`config.mk`:
```
export PLATFORM = ihp-sg13g2
export DESIGN_NAME = seg7_scan_driver
export DESIGN_NICKNAME = d
export VERILOG_FILES = /design/src/rtl/seg7_pkg.sv /design/src/rtl/seg7_decode.sv /design/src/rtl/seg7_scan_driver.sv
export SDC_FILE = /design/constraint.sdc
export NUM_CORES = 1
export LEC_CHECK = 0
export ABC_AREA = 1
export BUFFER_PORTS_ARGS = -buffer_cell sg13g2_buf_2
export CELL_PAD_IN_SITES_DETAIL_PLACEMENT = 0
export CELL_PAD_IN_SITES_GLOBAL_PLACEMENT = 1
export CORE_UTILIZATION = 47
export DETAILED_ROUTE_END_ITERATION = 6
export GPL_ROUTABILITY_DRIVEN = 1
export PLACE_DENSITY_LB_ADDON = 0.1
export SLEW_MARGIN = 20
export SYNTH_ARGS = -nofsm -noshare
export SYNTH_HDL_FRONTEND = slang
export SYNTH_HIERARCHICAL = 1
export SYNTH_SLANG_ARGS = --single-unit
```
`constraint.sdc`:
```
create_clock -name clk -period 2.4 [get_ports clk]
set_input_delay 0.48 -clock clk [delete_from_list [all_inputs] [get_ports clk]]
set_output_delay 0.48 -clock clk [all_outputs]
set_load 0.01 [all_outputs]
```
`src/rtl/seg7_pkg.sv`:
```
`default_nettype none
// ============================================================================
// Module      : seg7_pkg
// Description : Segment bit positions, hex glyph table and blank pattern
//               shared by the 7-segment scan driver.
// Revision    : 1.0 - initial release
// ============================================================================
package seg7_pkg;

    localparam int unsigned SEG_A = 0;
    localparam int unsigned SEG_B = 1;
    localparam int unsigned SEG_C = 2;
    localparam int unsigned SEG_D = 3;
    localparam int unsigned SEG_E = 4;
    localparam int unsigned SEG_F = 5;
    localparam int unsigned SEG_G = 6;

    localparam logic [6:0] SEG_BLANK = 7'b0000000;

    // Entry n is the gfedcba pattern for nibble n; listed from F down to 0.
    localparam logic [15:0][6:0] SEG_HEX_TABLE = {
        7'b1110001, 7'b1111001, 7'b1011110, 7'b0111001,
        7'b1111100, 7'b1110111, 7'b1101111, 7'b1111111,
        7'b0000111, 7'b1111101, 7'b1101101, 7'b1100110,
        7'b1001111, 7'b1011011, 7'b0000110, 7'b0111111
    };

    function automatic logic [6:0] seg_hex_pattern(input logic [3:0] nibble);
        return SEG_HEX_TABLE[nibble];
    endfunction

endpackage
`default_nettype wire

```
`src/rtl/seg7_decode.sv`:
```
`default_nettype none
// ============================================================================
// Module      : seg7_decode
// Description : Combinational nibble to active-high gfedcba segment decode.
// Revision    : 1.0 - initial release
// ============================================================================
module seg7_decode
    import seg7_pkg::*;
(
    input  logic [3:0] i_nibble,
    input  logic       i_hex_mode,
    input  logic       i_blank,
    output logic [6:0] o_seg
);

    always_comb begin
        o_seg = seg_hex_pattern(i_nibble);
        // BCD mode has no glyphs for 10..15, so those codes go dark.
        if (i_blank || (!i_hex_mode && (i_nibble > 4'd9))) begin
            o_seg = SEG_BLANK;
        end
    end

endmodule
`default_nettype wire

```
`src/rtl/seg7_scan_driver.sv`:
```
`default_nettype none
// ============================================================================
// Module      : seg7_scan_driver
// Description : Time-multiplexed N-digit 7-segment driver with double-buffered
//               display value, blanking, leading-zero suppression and dp.
// Revision    : 1.0 - initial release
// ============================================================================
module seg7_scan_driver
    import seg7_pkg::*;
#(
    parameter int DIGITS      = 4,
    parameter int REFRESH_DIV = 1000,
    parameter int HEX_MODE    = 1,
    parameter int SEG_ACT_LOW = 0,
    parameter int AN_ACT_LOW  = 0
) (
    input  logic                  clk,
    input  logic                  rst,
    input  logic                  load,
    input  logic [4*DIGITS-1:0]   value,
    input  logic [DIGITS-1:0]     dp_in,
    input  logic [DIGITS-1:0]     blank_in,
    input  logic                  lz_en,
    output logic [6:0]            seg,
    output logic                  dp,
    output logic [DIGITS-1:0]     an,
    output logic                  pending
);

    localparam int c_pre_w = (REFRESH_DIV > 1) ? $clog2(REFRESH_DIV) : 1;
    localparam int c_idx_w = (DIGITS > 1) ? $clog2(DIGITS) : 1;
    localparam logic [c_pre_w-1:0] c_pre_last = c_pre_w'(REFRESH_DIV - 1);
    localparam logic [c_idx_w-1:0] c_idx_last = c_idx_w'(DIGITS - 1);
    localparam logic [DIGITS-1:0]  c_an_inv   = {DIGITS{AN_ACT_LOW != 0}};
    localparam logic [6:0]         c_seg_inv  = {7{SEG_ACT_LOW != 0}};

    logic [c_pre_w-1:0]  r_presc;
    logic [c_idx_w-1:0]  r_idx;
    logic [4*DIGITS-1:0] r_shadow_value, r_disp_value;
    logic [DIGITS-1:0]   r_shadow_dp, r_disp_dp;
    logic [DIGITS-1:0]   r_shadow_blank, r_disp_blank;
    logic                r_pending;
    logic [6:0]          r_seg;
    logic                r_dp;
    logic [DIGITS-1:0]   r_an;

    logic                w_tick, w_frame_wrap;
    logic [DIGITS-1:0]   w_zero_from;
    logic                w_zero_run;
    logic [3:0]          w_nibble;
    logic                w_dp_bit, w_blank_bit, w_zero_sel, w_lz_blank;
    logic [6:0]          w_seg;
    logic [DIGITS-1:0]   w_an_onehot;

    assign w_tick       = (r_presc == c_pre_last);
    assign w_frame_wrap = w_tick && (r_idx == c_idx_last);

    always_ff @(posedge clk or posedge rst) begin
        if (rst) begin
            r_presc <= '0;
            r_idx   <= '0;
        end else begin
            r_presc <= w_tick ? '0 : r_presc + c_pre_w'(1);
            if (w_tick) begin
                r_idx <= (r_idx == c_idx_last) ? '0 : r_idx + c_idx_w'(1);
            end
        end
    end

    // The displayed copy only moves at a frame boundary so a frame never tears.
    always_ff @(posedge clk or posedge rst) begin
        if (rst) begin
            r_shadow_value <= '0;
            r_shadow_dp    <= '0;
            r_shadow_blank <= '0;
            r_disp_value   <= '0;
            r_disp_dp      <= '0;
            r_disp_blank   <= '0;
            r_pending      <= 1'b0;
        end else begin
            if (load) begin
                r_shadow_value <= value;
                r_shadow_dp    <= dp_in;
                r_shadow_blank <= blank_in;
            end
            if (w_frame_wrap) begin
                r_pending <= 1'b0;
                if (load) begin
                    r_disp_value <= value;
                    r_disp_dp    <= dp_in;
                    r_disp_blank <= blank_in;
                end else if (r_pending) begin
                    r_disp_value <= r_shadow_value;
                    r_disp_dp    <= r_shadow_dp;
                    r_disp_blank <= r_shadow_blank;
                end
            end else if (load) begin
                r_pending <= 1'b1;
            end
        end
    end

    // w_zero_from[i]: nibbles i..DIGITS-1 of the displayed value are all zero.
    always_comb begin
        w_zero_run  = 1'b1;
        w_zero_from = '0;
        for (int i = DIGITS - 1; i >= 0; i--) begin
            w_zero_run     = w_zero_run && (r_disp_value[4*i +: 4] == 4'd0);
            w_zero_from[i] = w_zero_run;
        end
    end

    always_comb begin
        w_nibble    = '0;
        w_dp_bit    = 1'b0;
        w_blank_bit = 1'b0;
        w_zero_sel  = 1'b0;
        for (int i = 0; i < DIGITS; i++) begin
            if (r_idx == c_idx_w'(i)) begin
                w_nibble    = r_disp_value[4*i +: 4];
                w_dp_bit    = r_disp_dp[i];
                w_blank_bit = r_disp_blank[i];
                w_zero_sel  = w_zero_from[i];
            end
        end
    end

    assign w_lz_blank  = lz_en && (r_idx != '0) && w_zero_sel;
    assign w_an_onehot = DIGITS'(1) << r_idx;

    seg7_decode u_decode (
        .i_nibble   (w_nibble),
        .i_hex_mode (HEX_MODE != 0),
        .i_blank    (w_blank_bit || w_lz_blank),
        .o_seg      (w_seg)
    );

    always_ff @(posedge clk or posedge rst) begin
        if (rst) begin
            r_an  <= c_an_inv;
            r_seg <= c_seg_inv;
            r_dp  <= c_seg_inv[0];
        end else begin
            r_an  <= w_an_onehot ^ c_an_inv;
            r_seg <= w_seg ^ c_seg_inv;
            r_dp  <= w_dp_bit ^ c_seg_inv[0];
        end
    end

    assign an      = r_an;
    assign seg     = r_seg;
    assign dp      = r_dp;
    assign pending = r_pending;

endmodule
`default_nettype wire
```
# Word-level counts from Yosys, hierarchy flattened
# Memories as Yosys holds them, arrays and structs flattened.
# Cells that the tools add are included.
dict set report totals {
  n_memories 1
  output_inout_bits 13
  wordCells 65
  inputBits 28
  ff_bits 73
  rom_bits 112
}
dict set report classes {
  magnitude_cmp 1
  reduce_logical 16
  addsub 2
  n_mux 28
  n_shift 1
  n_eq_ne 4
}
# name depth width rd rd_ports_with_merged_regs wr line
set memory_table {}
lappend memory_table {{(name not given)} 16 7 1 0 0 seg7_pkg.sv:29} ;# return SEG_HEX_TABLE[nibble];
# operator count
set op_table {}
lappend op_table {{16-bit 2-to-1 mux} 2}
lappend op_table {{4-bit 2-to-1 mux} 8}
lappend op_table {{4-bit zero test} 4}
lappend op_table {{1-bit 2-to-1 mux} 14}
lappend op_table {{7-bit 2-to-1 mux} 2}
lappend op_table {{10-bit by 1-bit adder with 10-bit output (second input constant)} 1}
lappend op_table {{10-bit equality test (second input constant)} 1}
lappend op_table {{10-bit 2-to-1 mux} 1}
lappend op_table {{1-bit logical AND} 6}
lappend op_table {{2-bit nonzero test} 3}
lappend op_table {{4-bit by 5-bit < comparator with 1-bit output (second input constant)} 1}
lappend op_table {{2-bit equality test (second input constant)} 2}
lappend op_table {{1-bit by 2-bit << shifter with 4-bit output (first input constant)} 1}
lappend op_table {{2-bit by 1-bit adder with 2-bit output (second input constant)} 1}
lappend op_table {{2-bit by 1-bit equality test with 1-bit output (second input constant)} 1}
lappend op_table {{2-bit zero test} 1}
lappend op_table {{2-bit 2-to-1 mux} 1}
lappend op_table {{2-bit AND reduction} 1}
lappend op_table {{1-bit logical OR} 1}

# Longest topological paths before layout
# Gate-level depths: netlist of the first run.
dict set report logic_depth {
  ltp_word 11
  mapped_depth 11
  mapped_depth_nobuf 11
}

# Modules after synthesis
# The synthesis of the first run kept the hierarchy.
# mod seq_area_each_um2 area_per_inst_um2 cells_each instances
set modules_own_cells {}
lappend modules_own_cells {seg7_scan_driver 3576.2 5555.5 276 1}
lappend modules_own_cells {seg7_decode 0.0 453.6 48 1}

# Least setup slack after synthesis of the first run
# Ideal clock, no wire load.
dict set report synth_timing {
  path_type {input to register}
  start {input port load}
  end {register r_disp_blank[0]}
  cell_stages 8
  path_buffers 3
  slack_ns 1.176
  required_time_ns 2.280
  arrival_time_ns 1.104
  setup_ns 0.120
  cell_sequence {buf_2 inv_1 nand2_2 nand4_1 buf_1 buf_2 nand2_1 nand2_1}
}
dict set report synth_via {
  elab_chain_cells 2
  word_cells_on_any_way 3
  classes_between {1 x mux; 2 x reduce/logical}
}
# item line
set synth_lines {}
lappend synth_lines {{start, declared} seg7_scan_driver.sv:19} ;# input logic load,
lappend synth_lines {{2-bit nonzero test (no line)} n/a}
lappend synth_lines {{2-bit AND reduction (no line)} n/a}
lappend synth_lines {{end signal, assigned} seg7_scan_driver.sv:91} ;# r_disp_blank <= blank_in;
lappend synth_lines {{end signal, assigned} seg7_scan_driver.sv:95} ;# r_disp_blank <= r_shadow_blank;
lappend synth_lines {{end, declared} seg7_scan_driver.sv:41} ;# logic [DIGITS-1:0] r_shadow_blank, r_disp_blank;
# Several ways; a longest one is shown, not always the timed one.
# A chain may end at the register's enable or synchronous reset.

# Worst setup path in the final report of the first run
dict set report layout_timing {
  start {register r_idx[0]}
  end {register r_seg[3] (netlist: seg[3])}
}
dict set report layout_via {
  elab_chain_cells 8
  word_cells_on_any_way 23
  classes_between {3 x eq/ne; 14 x mux; 5 x reduce/logical; 1 x memory}
}
# item line
set layout_lines {}
lappend layout_lines {{start, declared} seg7_scan_driver.sv:38} ;# logic [c_idx_w-1:0] r_idx;
lappend layout_lines {{start signal, assigned} seg7_scan_driver.sv:65} ;# r_idx <= (r_idx == c_idx_last) ? '0 : r_idx + c_idx_w'(1);
lappend layout_lines {{2-bit zero test} seg7_scan_driver.sv:119} ;# if (r_idx == c_idx_w'(i)) begin
lappend layout_lines {{4-bit 2-to-1 mux (3 in series)} seg7_scan_driver.sv:119}
lappend layout_lines {{4-bit 2-to-1 mux (*)} seg7_scan_driver.sv:119}
lappend layout_lines {{net w_nibble[2]} seg7_scan_driver.sv:50} ;# logic [3:0] w_nibble;
lappend layout_lines {{memory read 16 x 7 bit (*)} n/a}
lappend layout_lines {{7-bit 2-to-1 mux (not written as such) (*)} seg7_pkg.sv:29}
lappend layout_lines {{7-bit 2-to-1 mux (*)} seg7_decode.sv:19} ;# if (i_blank || (!i_hex_mode && (i_nibble > 4'd9))) begin
lappend layout_lines {{net w_seg[3]} seg7_scan_driver.sv:52} ;# logic [6:0] w_seg;
lappend layout_lines {{end signal, assigned} seg7_scan_driver.sv:141} ;# r_seg <= c_seg_inv;
lappend layout_lines {{end signal, assigned} seg7_scan_driver.sv:145} ;# r_seg <= w_seg ^ c_seg_inv;
lappend layout_lines {{end, declared} seg7_scan_driver.sv:43} ;# logic [6:0] r_seg;
# Mark *: on every way through the listed nets, which the timed path passes. The rest lies on a longest branch. The select of a mux whose other input is x is not followed.

==> metrics.md, run 1 <==
| Metric | Value |
|---|---|
| Clock Latency Late Sink | 0.33 ns |
| CP bufs+invs | 3 |
| R2R cell count | 10 |
| Run status | finished with violations |
| Routability cong. | 0.486 |
| Pleak | 381 nW |
| Worst path most repeated cell | nand2_1 |
| Flops & latches, synth | 73 |
| Max-cap violation count | 0 |
| Fin util | 55.0% |
| Clock root cell | buf_4 |
| Post-CTS Setup Bufs | 0 |
| PD cells | 378 mW/mm^2 |
| Slowest CP cell | nor2_1 |
| Post-synth cell types | 31 |
| Port Buffers | 40 |
| Avg WL per Cell | 22.7 um |
| Cell Area, Placed | 0.00637 mm^2 |
| Crit-path cells | inv_1, nor2_1, a22oi_1, nand2_1, buf_1, inv_1, a21oi_2, nand2_1, nand2_1, nor2b_1 |
| Period utilisation layout | 62.4% |
| CTS tree | done |
| Die Span Y | 148 um |
| CORE AREA | ~0.012 mm^2 |
| Num tapcells | 0 |
| Via Count | approximately 2300 |
| Setup TNS | 0 ns |
| Peak supply drop | 9.38 mV |
| Syn Inst Count | roughly 320 |
| Crit-path leading delay family | simple AND/OR/NAND/NOR gates |
| Final Hold Fails | 0 |
| Design area | approximately 0.0068 mm^2 |
| Mapped Nets | about 350 |
| Rows | 29 |
| Cell depth of the worst hold path | 1 |
| Slew Limit Headroom | between 80% and 90% |
| Antenna cells | 0 |
| Post-Route WL | 9120 um |
| DRT Pass-1 Iters | 4 |
| Final Max Tran Viols | 0 |
| Critical path type | register to register |
| CTS Hold Bufs | 0 |
| Critical Path End Type | register |
| Seq/Total Area, Yosys | 59.5% |
| Cell count along the critical path | 10 |
| Final HPWL DP | ~7000 um |
| Worst-margin pin slew | 0.363 ns |
| Die Span X | 148 um |
| Maximum number of pins on one net before global-route repair | 17 |
| Area grow syn2layout | 13.2% |
| Syn Area/Cell | ~19 um^2 |
| Via density | 5.73 |
| Critical Path Max Stage Delay | 0.29 ns |
| Cell Area, Synth | 0.00601 mm^2 |
| DR iter-0 viols | 139 |
| Layout Skew | about 0.0034 ns |
| Required @ worst endpoint | 2.62 ns |
| Initial antenna violation count | 0 |
| YS warnings | 4 |
| CTS resizes | 0 |
| Total CTS buffers | 17 |
| HP Class | register to register |
| Max-fanout violation count | 1 |
| Htree depth | 4 |
| Tmin final | about 1.5 ns |
| Remaining Overflow, GRT | 0 |
| I/O pins | 41 |
| Setup violators final | 0 |
| Crit Path Max Fanout | 8 |
| Unrepaired setup endpoints after global routing | false |
| Global Route Usage Sum | about 6.3% |
| CP Launch Type | register |
| DRC Markers | 0 |
| Share of cells above drive strength 1 | between 15 and 20% |
| Clock Sinks | 73 |
| Clock slew at reported path FFs | about 0.030 ns |
| Longest Clk Path Bufs | 2 |
| Arrival @ worst endpoint | 1.71 ns |
| Failing checks | max-fanout violations |
| Remaining antenna violation count | 0 |
| Full die area | 0.0219 mm^2 |
| Fin nets | between 400 and 500 |
| Achievable frequency | about 0.67 GHz |
| Initial core utilization | approximately half |
| First-pass GRT wire length | 15300 um |
| Vias in the first global route | ~2600 |
==> registers in the layout, summed over array words and instances, names as in the netlist <==
register	count
r_disp_value	16
dp	1
r_disp_dp	4
seg	7
r_presc	10
an	4
r_idx	2
r_shadow_dp	4
r_disp_blank	4
pending	1
r_shadow_blank	4
r_shadow_value	16
==> logic make-up after synthesis <==
kind of cell    share of synthesized area [%]
compound gates                           3.68
xor+xnor                                 1.21
buf+inv                                  4.77
flops                                    59.5
mux                                      7.25
other cells                             0.121
simple gates                             23.5
==> synthesized netlist by cell type <==
library cell	count	area share [%]
tiehi	1	0.12
nor2_2	5	0.91
nand4_1	1	0.18
nor3_2	4	1.1
buf_16	1	0.75
nand3_1	37	5.6
buf_1	1	0.12
nor2b_1	1	0.15
o21ai_1	5	0.75
dfrbpq_1	73	60
buf_4	2	0.48
nand2b_1	3	0.45
and3_1	1	0.21
a21oi_2	1	0.24
buf_8	2	0.79
mux2_1	24	7.2
a22oi_1	6	1.1
xor2_1	1	0.24
xnor2_1	4	0.97
nor3_1	4	0.60
nor2b_2	3	0.63
nand2_1	82	9.9
inv_1	18	1.6
and2_1	1	0.15
buf_2	5	0.75
nor2_1	19	2.3
inv_2	2	0.24
a221oi_1	1	0.24
a21oi_1	9	1.4
nand2_2	6	1.1
nand3b_1	1	0.21
==> worst register-to-register path, stage by stage, from the launching register on <==
cell      delay, ns
dfrbpq_1       0.23
inv_1          0.07
nor2_1         0.29
a22oi_1        0.15
nand2_1        0.08
buf_1          0.18
inv_1          0.09
a21oi_2        0.08
nand2_1        0.08
nand2_1        0.05
nor2b_1        0.08
==> report_power, final <==
| group | internal [W] | switching, W |
|---|---|---|
| Clock | 0.000511 | 0.000324 |
| Combinational | 0.0000384 | 0.0000377 |
| Sequential | 0.00165 | 0.00000649 |
==> layout by cell type (no fill, tap or decap) <==
cell type  instances
xnor2_1            4
nand3b_1           1
xor2_1             1
nand2_1           82
and2_1             1
inv_2              2
nand2b_1           3
mux2_1            24
nor2b_1            1
buf_2             40
nand4_1            1
and3_1             1
nor2_2             5
buf_8             16
nor3_1             4
buf_4              1
a21oi_1            9
dfrbpq_1          73
o21ai_1            5
buf_1             24
a221oi_1           1
inv_1             25
nand3_1           37
nor3_2             4
nor2_1            19
nor2b_2            3
a22oi_1            6
tiehi              1
a21oi_2            1
nand2_2            6
==> per-layer routing <==
| layer | vias to the layer above | global-route usage, % | part of all wire [%] | wire [um] |
|---|---|---|---|---|
| Metal1 | 1270 | - | - | - |
| Metal2 | 1010 | 14.0 | 50 | 4550 |
| Metal3 | 17 | 11.3 | 49 | 4510 |
| Metal4 | 0 | 0 | 0.72 | 66 |
| Metal5 | - | 0 | 0 | 0 |
==> worst paths after layout <==
| kind | to | from | slack, ns |
|---|---|---|---|
| min in group asynchronous | r_shadow_value[8]$_DFFE_PP0P_ | rst | 0.50 |
| setup / recovery | seg[3]$_DFF_PP0_ | r_idx[0]$_DFFE_PP0P_ | 0.90 |
| hold / removal | r_presc[1]$_DFF_PP0_ | r_presc[1]$_DFF_PP0_ | 0.29 |
| hold reg to reg | r_presc[1]$_DFF_PP0_ | r_presc[1]$_DFF_PP0_ | 0.29 |
| max in group asynchronous | r_presc[6]$_DFF_PP0_ | rst | 1.39 |
| setup reg to reg | seg[3]$_DFF_PP0_ | r_idx[0]$_DFFE_PP0P_ | 0.90 |
==> layout make-up <==
class | count | area [um^2]
flip-flops and latches | 73 | 3580
inverters | 20 | 112
clock buffers | 17 | 392
tie cells | 1 | 7.26
repair buffers | 64 | 537
clock inverters | 7 | 38.1
fillers | 697 | 5560
multi-input cells | 219 | 2140
==> metrics by stage <==
stage	total power [W]	instances	setup slack, ns	hold slack, ns
floorplan	0.00172	324	0.441	0.268
finish	0.00257	401	0.903	0.288
global route	0.00265	401	0.722	0.300
global placement	0.00175	377	0.907	0.279
CTS	0.00259	401	0.901	0.292
detailed placement	0.00175	377	0.911	0.281
(Power assumes the default switching activity.)
==> run 2, diff against run 1 <==
==> constraint.sdc (replaced) <==
create_clock -name clk -period 1.5 [get_ports clk]
set_input_delay 0.3 -clock clk [delete_from_list [all_inputs] [get_ports clk]]
set_output_delay 0.3 -clock clk [all_outputs]
set_load 0.01 [all_outputs]
==> run 2 against run 1 <==
The run still ends with max-fanout violations unresolved. Die area unchanged. Worst setup slack lost 0.80 ns. Non-clock buffer count rose by 10.
==> metrics.md, run 2 (synthesis results as in run 1) <==
| Metric | Value |
|---|---|
| Run status | finished with violations |
| Failing checks | max-fanout violations |
| Cell count along the critical path | 9 |
| Tmin final | 1.40 ns |
| Slew Limit Headroom | approximately nine tenths |
| Total CTS buffers | 17 |
| I/O pins | approximately 40 |
| CTS Hold Bufs | 0 |
| Pleak | approximately 380 nW |
| R2R cell count | 9 |
| Clock Latency Late Sink | 0.34 ns |
| Critical Path End Type | register |
| HP Class | input port to register |
| Cell depth of the worst hold path | 2 |
| Via density | 5.76 |
| FF+latch area | 0.00358 mm^2 |
| Rows | 29 |
| Setup TNS | 0 ns |
| Vias in the first global route | 2628 |
| Initial core utilization | 48.6% |
| Avg WL per Cell | 22.3 um |
| First-pass GRT wire length | roughly 15000 um |
| Critical path type | register to register |
| Arrival @ worst endpoint | 1.62 ns |
| Port Buffers | 40 |
| Final Max Tran Viols | 0 |
| Metal4 wire len | 54 um |
| DRT Pass-1 Iters | 4 |
| Max-cap violation count | 0 |
| DRC Markers | 0 |
| Die Span Y | 148 um |
| Commonest cells after routing, fill and taps aside | 82 x nand2_1, 73 x dfrbpq_1, 42 x buf_2, 37 x nand3_1, 30 x buf_1 |
| CTS tree | done |
| Longest Clk Path Bufs | 2 |
| Achievable frequency | 0.715 GHz |
| Max-fanout violation count | 1 |
| Initial antenna violation count | 0 |
| Via Count | 2368 |
| Unrepaired setup endpoints after global routing | false |
| Placed cell count | ~380 |
| CORE AREA | 0.0124 mm^2 |
| Commonest non-fill, non-tap cell in the layout | nand2_1 |
| CP bufs+invs | 2 |
| CP Launch Type | register |
| Critical Path Max Stage Delay | 0.25 ns |
| Final Hold Fails | 0 |
| Required @ worst endpoint | 1.72 ns |
| Num tapcells | 0 |
| Cell Count, Final, Fillers Out | 411 |
| Peak supply drop | 11.1 mV |
| Period utilisation layout | 93.2% |
| Biggest regs | r_disp_value (16), r_shadow_value (16), r_presc (10) |
| Clock slew at reported path FFs | 0.03 ns |
| Clock Sinks | 73 |
| Antenna cells | 0 |
| Remaining Overflow, GRT | 0 |
| Crit-path leading delay family | simple AND/OR/NAND/NOR gates |
| Slowest CP cell | dfrbpq_1 |
| Maximum number of pins on one net before global-route repair | 17 |
| Setup violators final | 0 |
| Final HPWL DP | a little under 7000 um |
| Die Span X | 148 um |
| Crit-path cells | nand2_2, inv_1, a22oi_1, o21ai_1, buf_2, nor2_1, nor3_2, nand2_1, nor2b_2 |
| Share of cells above drive strength 1 | between 20% and 30% |
| Metal3 routed WL | 4640 um |
| Fin nets | ~430 |
| Global Route Usage Sum | 6.21% |
| Crit Path Max Fanout | 8 |
| Clock root cell | buf_4 |
| Highest metal used | Metal4 |
| Wire length on Metal2 | approximately 4500 um |
| Post-Route WL | about 9200 um |
| Remaining antenna violation count | 0 |
| Multi-input logic area | 0.00214 mm^2 |
| Layout Skew | approximately 0.0038 ns |
| Full die area | between 0.02 and 0.025 mm^2 |
| Htree depth | 4 |
| Filler Cell Count | between 600 and 700 |
| Worst-margin pin slew | 0.275 ns |
| DR iter-0 viols | around 110 |
| PD cells | 597 mW/mm^2 |
| Area grow syn2layout | 14.9% |
| Routability cong. | 0.500 |
## run 2: cell types whose count changed in the layout (fill, tap and decap cells not counted)
cell,change
buf_1,+6
buf_2,+2
buf_4,+1
buf_8,+1
inv_1,-2
inv_2,+2
## run 2: where the power goes
group / switching [W] / total, W / internal, W
combinational: 0.0000601 / 0.000123 / 0.0000628
sequential: 0.0000100 / 0.00265 / 0.00264
clock: 0.000524 / 0.00134 / 0.000818
## run 2: path summary, 6_finish.rpt
check	from	endpoint	slack, ns
setup / recovery	r_idx[1]$_DFFE_PP0P_	seg[0]$_DFF_PP0_	0.10
hold / removal	dp_in[1]	r_shadow_dp[1]$_DFFE_PP0P_	0.17
setup reg to reg	r_idx[1]$_DFFE_PP0P_	seg[0]$_DFF_PP0_	0.10
hold reg to reg	r_disp_blank[0]$_DFFE_PP0P_	r_disp_blank[0]$_DFFE_PP0P_	0.29
max in group asynchronous	rst	r_presc[7]$_DFF_PP0_	0.81
min in group asynchronous	rst	r_disp_value[13]$_DFFE_PP0P_	0.22
## run 2: per-stage QoR
step	util (%)	hold WS [ns]	area [um^2]	worst slack (ns)	total power, W
after CTS	55.6	0.155	6870	0.112	0.00415
after global placement	52.1	0.282	6440	0.140	0.00280
after detailed placement	52.1	0.285	6440	0.121	0.00280
after global routing	55.8	0.135	6910	0.0000641	0.00425
after floorplan	-	0.268	6010	0.358	0.00275
final	55.8	0.167	6910	0.102	0.00412
## run 2: worst reg2reg max path: cells and delay by family (launching register included)
kind,cells,stage delay (ns)
flops,1,0.25
compound gates,2,0.28
buf+inv,2,0.32
simple gates,5,0.44
## run 2: timing repair
item,in CTS,in global routing
gates resized for setup,0,1
endpoints found under the setup margin,0,4
setup buffers,0,4
## run 2: final cells by class
| type | count | area share, % |
|---|---|---|
| clock buffers | 17 | 5.68 |
| clock inverters | 7 | 0.552 |
| inverters | 20 | 1.68 |
| multi-input cells | 219 | 31.0 |
| flip-flops and latches | 73 | 51.8 |
| tie cells | 1 | 0.105 |
| repair buffers | 74 | 9.22 |
## run 2: metal layers
| metal | track usage (%) | vias to the layer above |
|---|---|---|
| Metal3 | 11.2 | 18 |
| Metal5 | 0 | - |
| Metal1 | - | 1296 |
| Metal4 | 0 | 0 |
| Metal2 | 13.9 | 1054 |
==> run 3, diff against run 2 <==
--- a/config.mk
+++ b/config.mk
@@ -9,7 +9,8 @@
 export BUFFER_PORTS_ARGS = -buffer_cell sg13g2_buf_2
 export CELL_PAD_IN_SITES_DETAIL_PLACEMENT = 0
 export CELL_PAD_IN_SITES_GLOBAL_PLACEMENT = 1
-export CORE_UTILIZATION = 47
+export CORE_ASPECT_RATIO = 0.8
+export CORE_UTILIZATION = 50
 export DETAILED_ROUTE_END_ITERATION = 6
 export GPL_ROUTABILITY_DRIVEN = 1
 export PLACE_DENSITY_LB_ADDON = 0.1
==> constraint.sdc (replaced) <==
create_clock -name clk -period 1.75 [get_ports clk]
set_input_delay 0.35 -clock clk [delete_from_list [all_inputs] [get_ports clk]]
set_output_delay 0.35 -clock clk [all_outputs]
set_load 0.01 [all_outputs]
==> run 3 against run 2 <==
The run still ends with max-fanout violations unresolved. Flip-flop and latch count stayed put. Core utilization rose by 3.7 points. Final area fell by 0.58%. Worst hold slack gained 0.055 ns. Die area down 4.4%. Power is 14% lower.
==> metrics.md, run 3 (synthesis results as in run 1) <==
| Metric | Value |
|---|---|
| Final Hold Fails | 0 |
| DR iter-0 viols | 87 |
| Initial antenna violation count | 0 |
| DRT Pass-1 Iters | 4 |
| Full die area | 0.0210 mm^2 |
| Htree depth | 4 |
| Area grow syn2layout | 14.3% |
| Highest metal used | Metal4 |
| Final HPWL DP | 7190 um |
| CTS Hold Bufs | 0 |
| Unrepaired setup endpoints after global routing | false |
| Clock Latency Late Sink | around 0.33 ns |
| Remaining Overflow, GRT | 0 |
| Antenna cells | 0 |
| FF+latch area | 0.00358 mm^2 |
| Arrival @ worst endpoint | 1.67 ns |
| Total CTS buffers | 17 |
| Failing checks | max-fanout violations |
| Sw Share | about 14% |
| Tmin final | 1.46 ns |
| Avg WL per Cell | 23.3 um |
| DRC Markers | 0 |
| Required @ worst endpoint | 1.96 ns |
| Setup TNS | 0 ns |
| Layout Skew | 0.00637 ns |
| Switch Pwr | 0.000510 W |
| Worst hold slack | 0.222 ns |
| Commonest cells after routing, fill and taps aside | 82 x nand2_1, 73 x dfrbpq_1, 42 x buf_2, 37 x nand3_1, 30 x buf_1 |
| Logic pwr share | 3.0% |
| Max-cap violation count | 0 |
| Run status | finished with violations |
| Critical path type | register to register |
| Commonest non-fill, non-tap cell in the layout | nand2_1 |
| Initial core utilization | 52.2% |
| Die Span X | ~160 um |
| Dpl ws | 0.276 ns |
| Final Max Tran Viols | 0 |
| Die Span Y | 133 um |
| Worst-margin pin slew | 0.347 ns |
| Vias in the first global route | 2603 |
| Final worst setup slack | 0.285 ns |
| Cell Area, Placed | 0.00644 mm^2 |
| Wire length on Metal2 | ~4800 um |
| Remaining antenna violation count | 0 |
| Metal4 wire len | 34 um |
| First-pass GRT wire length | 15500 um |
| Clk pwr share | approximately 33% |
| Clock Sinks | 73 |
| Global Route Usage Sum | roughly 6.6% |
| Crit Path Max Fanout | 7 |
| Period utilisation layout | 83.7% |
| Share of cells above drive strength 1 | 19.8% |
| Clock root cell | buf_4 |
| Slew Limit Headroom | about 86% |
| Max-fanout violation count | 1 |
| Biggest regs | r_disp_value (16), r_shadow_value (16), r_presc (10) |
| Via Count | 2357 |
| Filler Cell Count | 623 |
| Clock slew at reported path FFs | around 0.03 ns |
| Peak supply drop | roughly 15 mV |
| Seq pwr share | between 60% and 70% |
| Pleak | 326 nW |
| Rows | 25 |
| P_int | just over 0.003 W |
| Post-Route WL | between 9000 and 10000 um |
| Fin nets | 432 |
| Metal3 routed WL | 4680 um |
| Maximum number of pins on one net before global-route repair | 17 |
| CTS resizes | 0 |
| Via density | between 5 and 6 |
| PD cells | just over 500 mW/mm^2 |
| CTS tree | done |
| CORE AREA | ~0.012 mm^2 |
| Port Buffers | 40 |
| Design area | 0.00687 mm^2 |
| Multi-input logic area | between 0.002 and 0.0025 mm^2 |
| Setup violators final | 0 |
| HP Class | input port to register |
| Post-CTS Setup Bufs | 0 |
| Routability cong. | 0.483 |
| Critical Path End Type | register |
| CP Launch Type | register |
| Longest Clk Path Bufs | 2 |
| I/O pins | 41 |
| Achievable frequency | 0.683 GHz |
| Num tapcells | 0 |
[run 3: power groups by stage]
stage	sequential (W)	clock, W	combinational (W)
2_1_floorplan	0.00229	0	0.0000650
3_3_place_gp	0.00230	0	0.000106
3_5_place_dp	0.00230	0	0.000108
4_1_cts	0.00228	0.00118	0.000109
5_1_grt	0.00228	0.00125	0.000118
6_report	0.00228	0.00115	0.000107
[run 3: worst max-delay path, cell delays in order (launching register included)]
cell,delay [ns]
dfrbpq_1,0.24
inv_1,0.08
nor2_1,0.24
a22oi_1,0.14
nand2_1,0.13
buf_1,0.15
inv_1,0.07
a21oi_2,0.07
nand2_1,0.08
nand2_1,0.05
nor2b_1,0.09
[run 3: layout make-up]
class / count / share of cell area [%]
multi-input cells: 219 / 31.2
tie cells: 1 / 0.106
clock inverters: 7 / 0.555
flip-flops and latches: 73 / 52.1
inverters: 20 / 1.66
clock buffers: 17 / 5.71
repair buffers: 72 / 8.72
[run 3: per-stage QoR]
stage	instances	total power, W	util [%]
2_1_floorplan	324	0.00236	-
3_3_place_gp	385	0.00240	55.9
3_5_place_dp	385	0.00241	55.9
4_1_cts	409	0.00356	59.6
5_1_grt	409	0.00364	59.6
6_report	409	0.00353	59.6
[run 3: routing by layer]
layer   global-route usage (%)  vias to the layer above
Metal4                       0                        0
Metal5                       0                        -
Metal1                       -                     1289
Metal3                    12.0                        8
Metal2                    14.5                     1060
[run 3: final timing paths]
| kind | startpoint | endpoint | cells past startpoint | slack, ns |
|---|---|---|---|---|
| max | r_idx[0]$_DFFE_PP0P_ | seg[3]$_DFF_PP0_ | 10 | 0.29 |
| min | value[7] | r_shadow_value[7]$_DFFE_PP0P_ | 2 | 0.22 |
| max reg2reg | r_idx[0]$_DFFE_PP0P_ | seg[3]$_DFF_PP0_ | 10 | 0.29 |
| min reg2reg | r_presc[0]$_DFF_PP0_ | r_presc[0]$_DFF_PP0_ | 1 | 0.30 |
| max in group asynchronous | rst | r_presc[3]$_DFF_PP0_ | 4 | 0.92 |
| min in group asynchronous | rst | r_shadow_value[8]$_DFFE_PP0P_ | 2 | 0.27 |
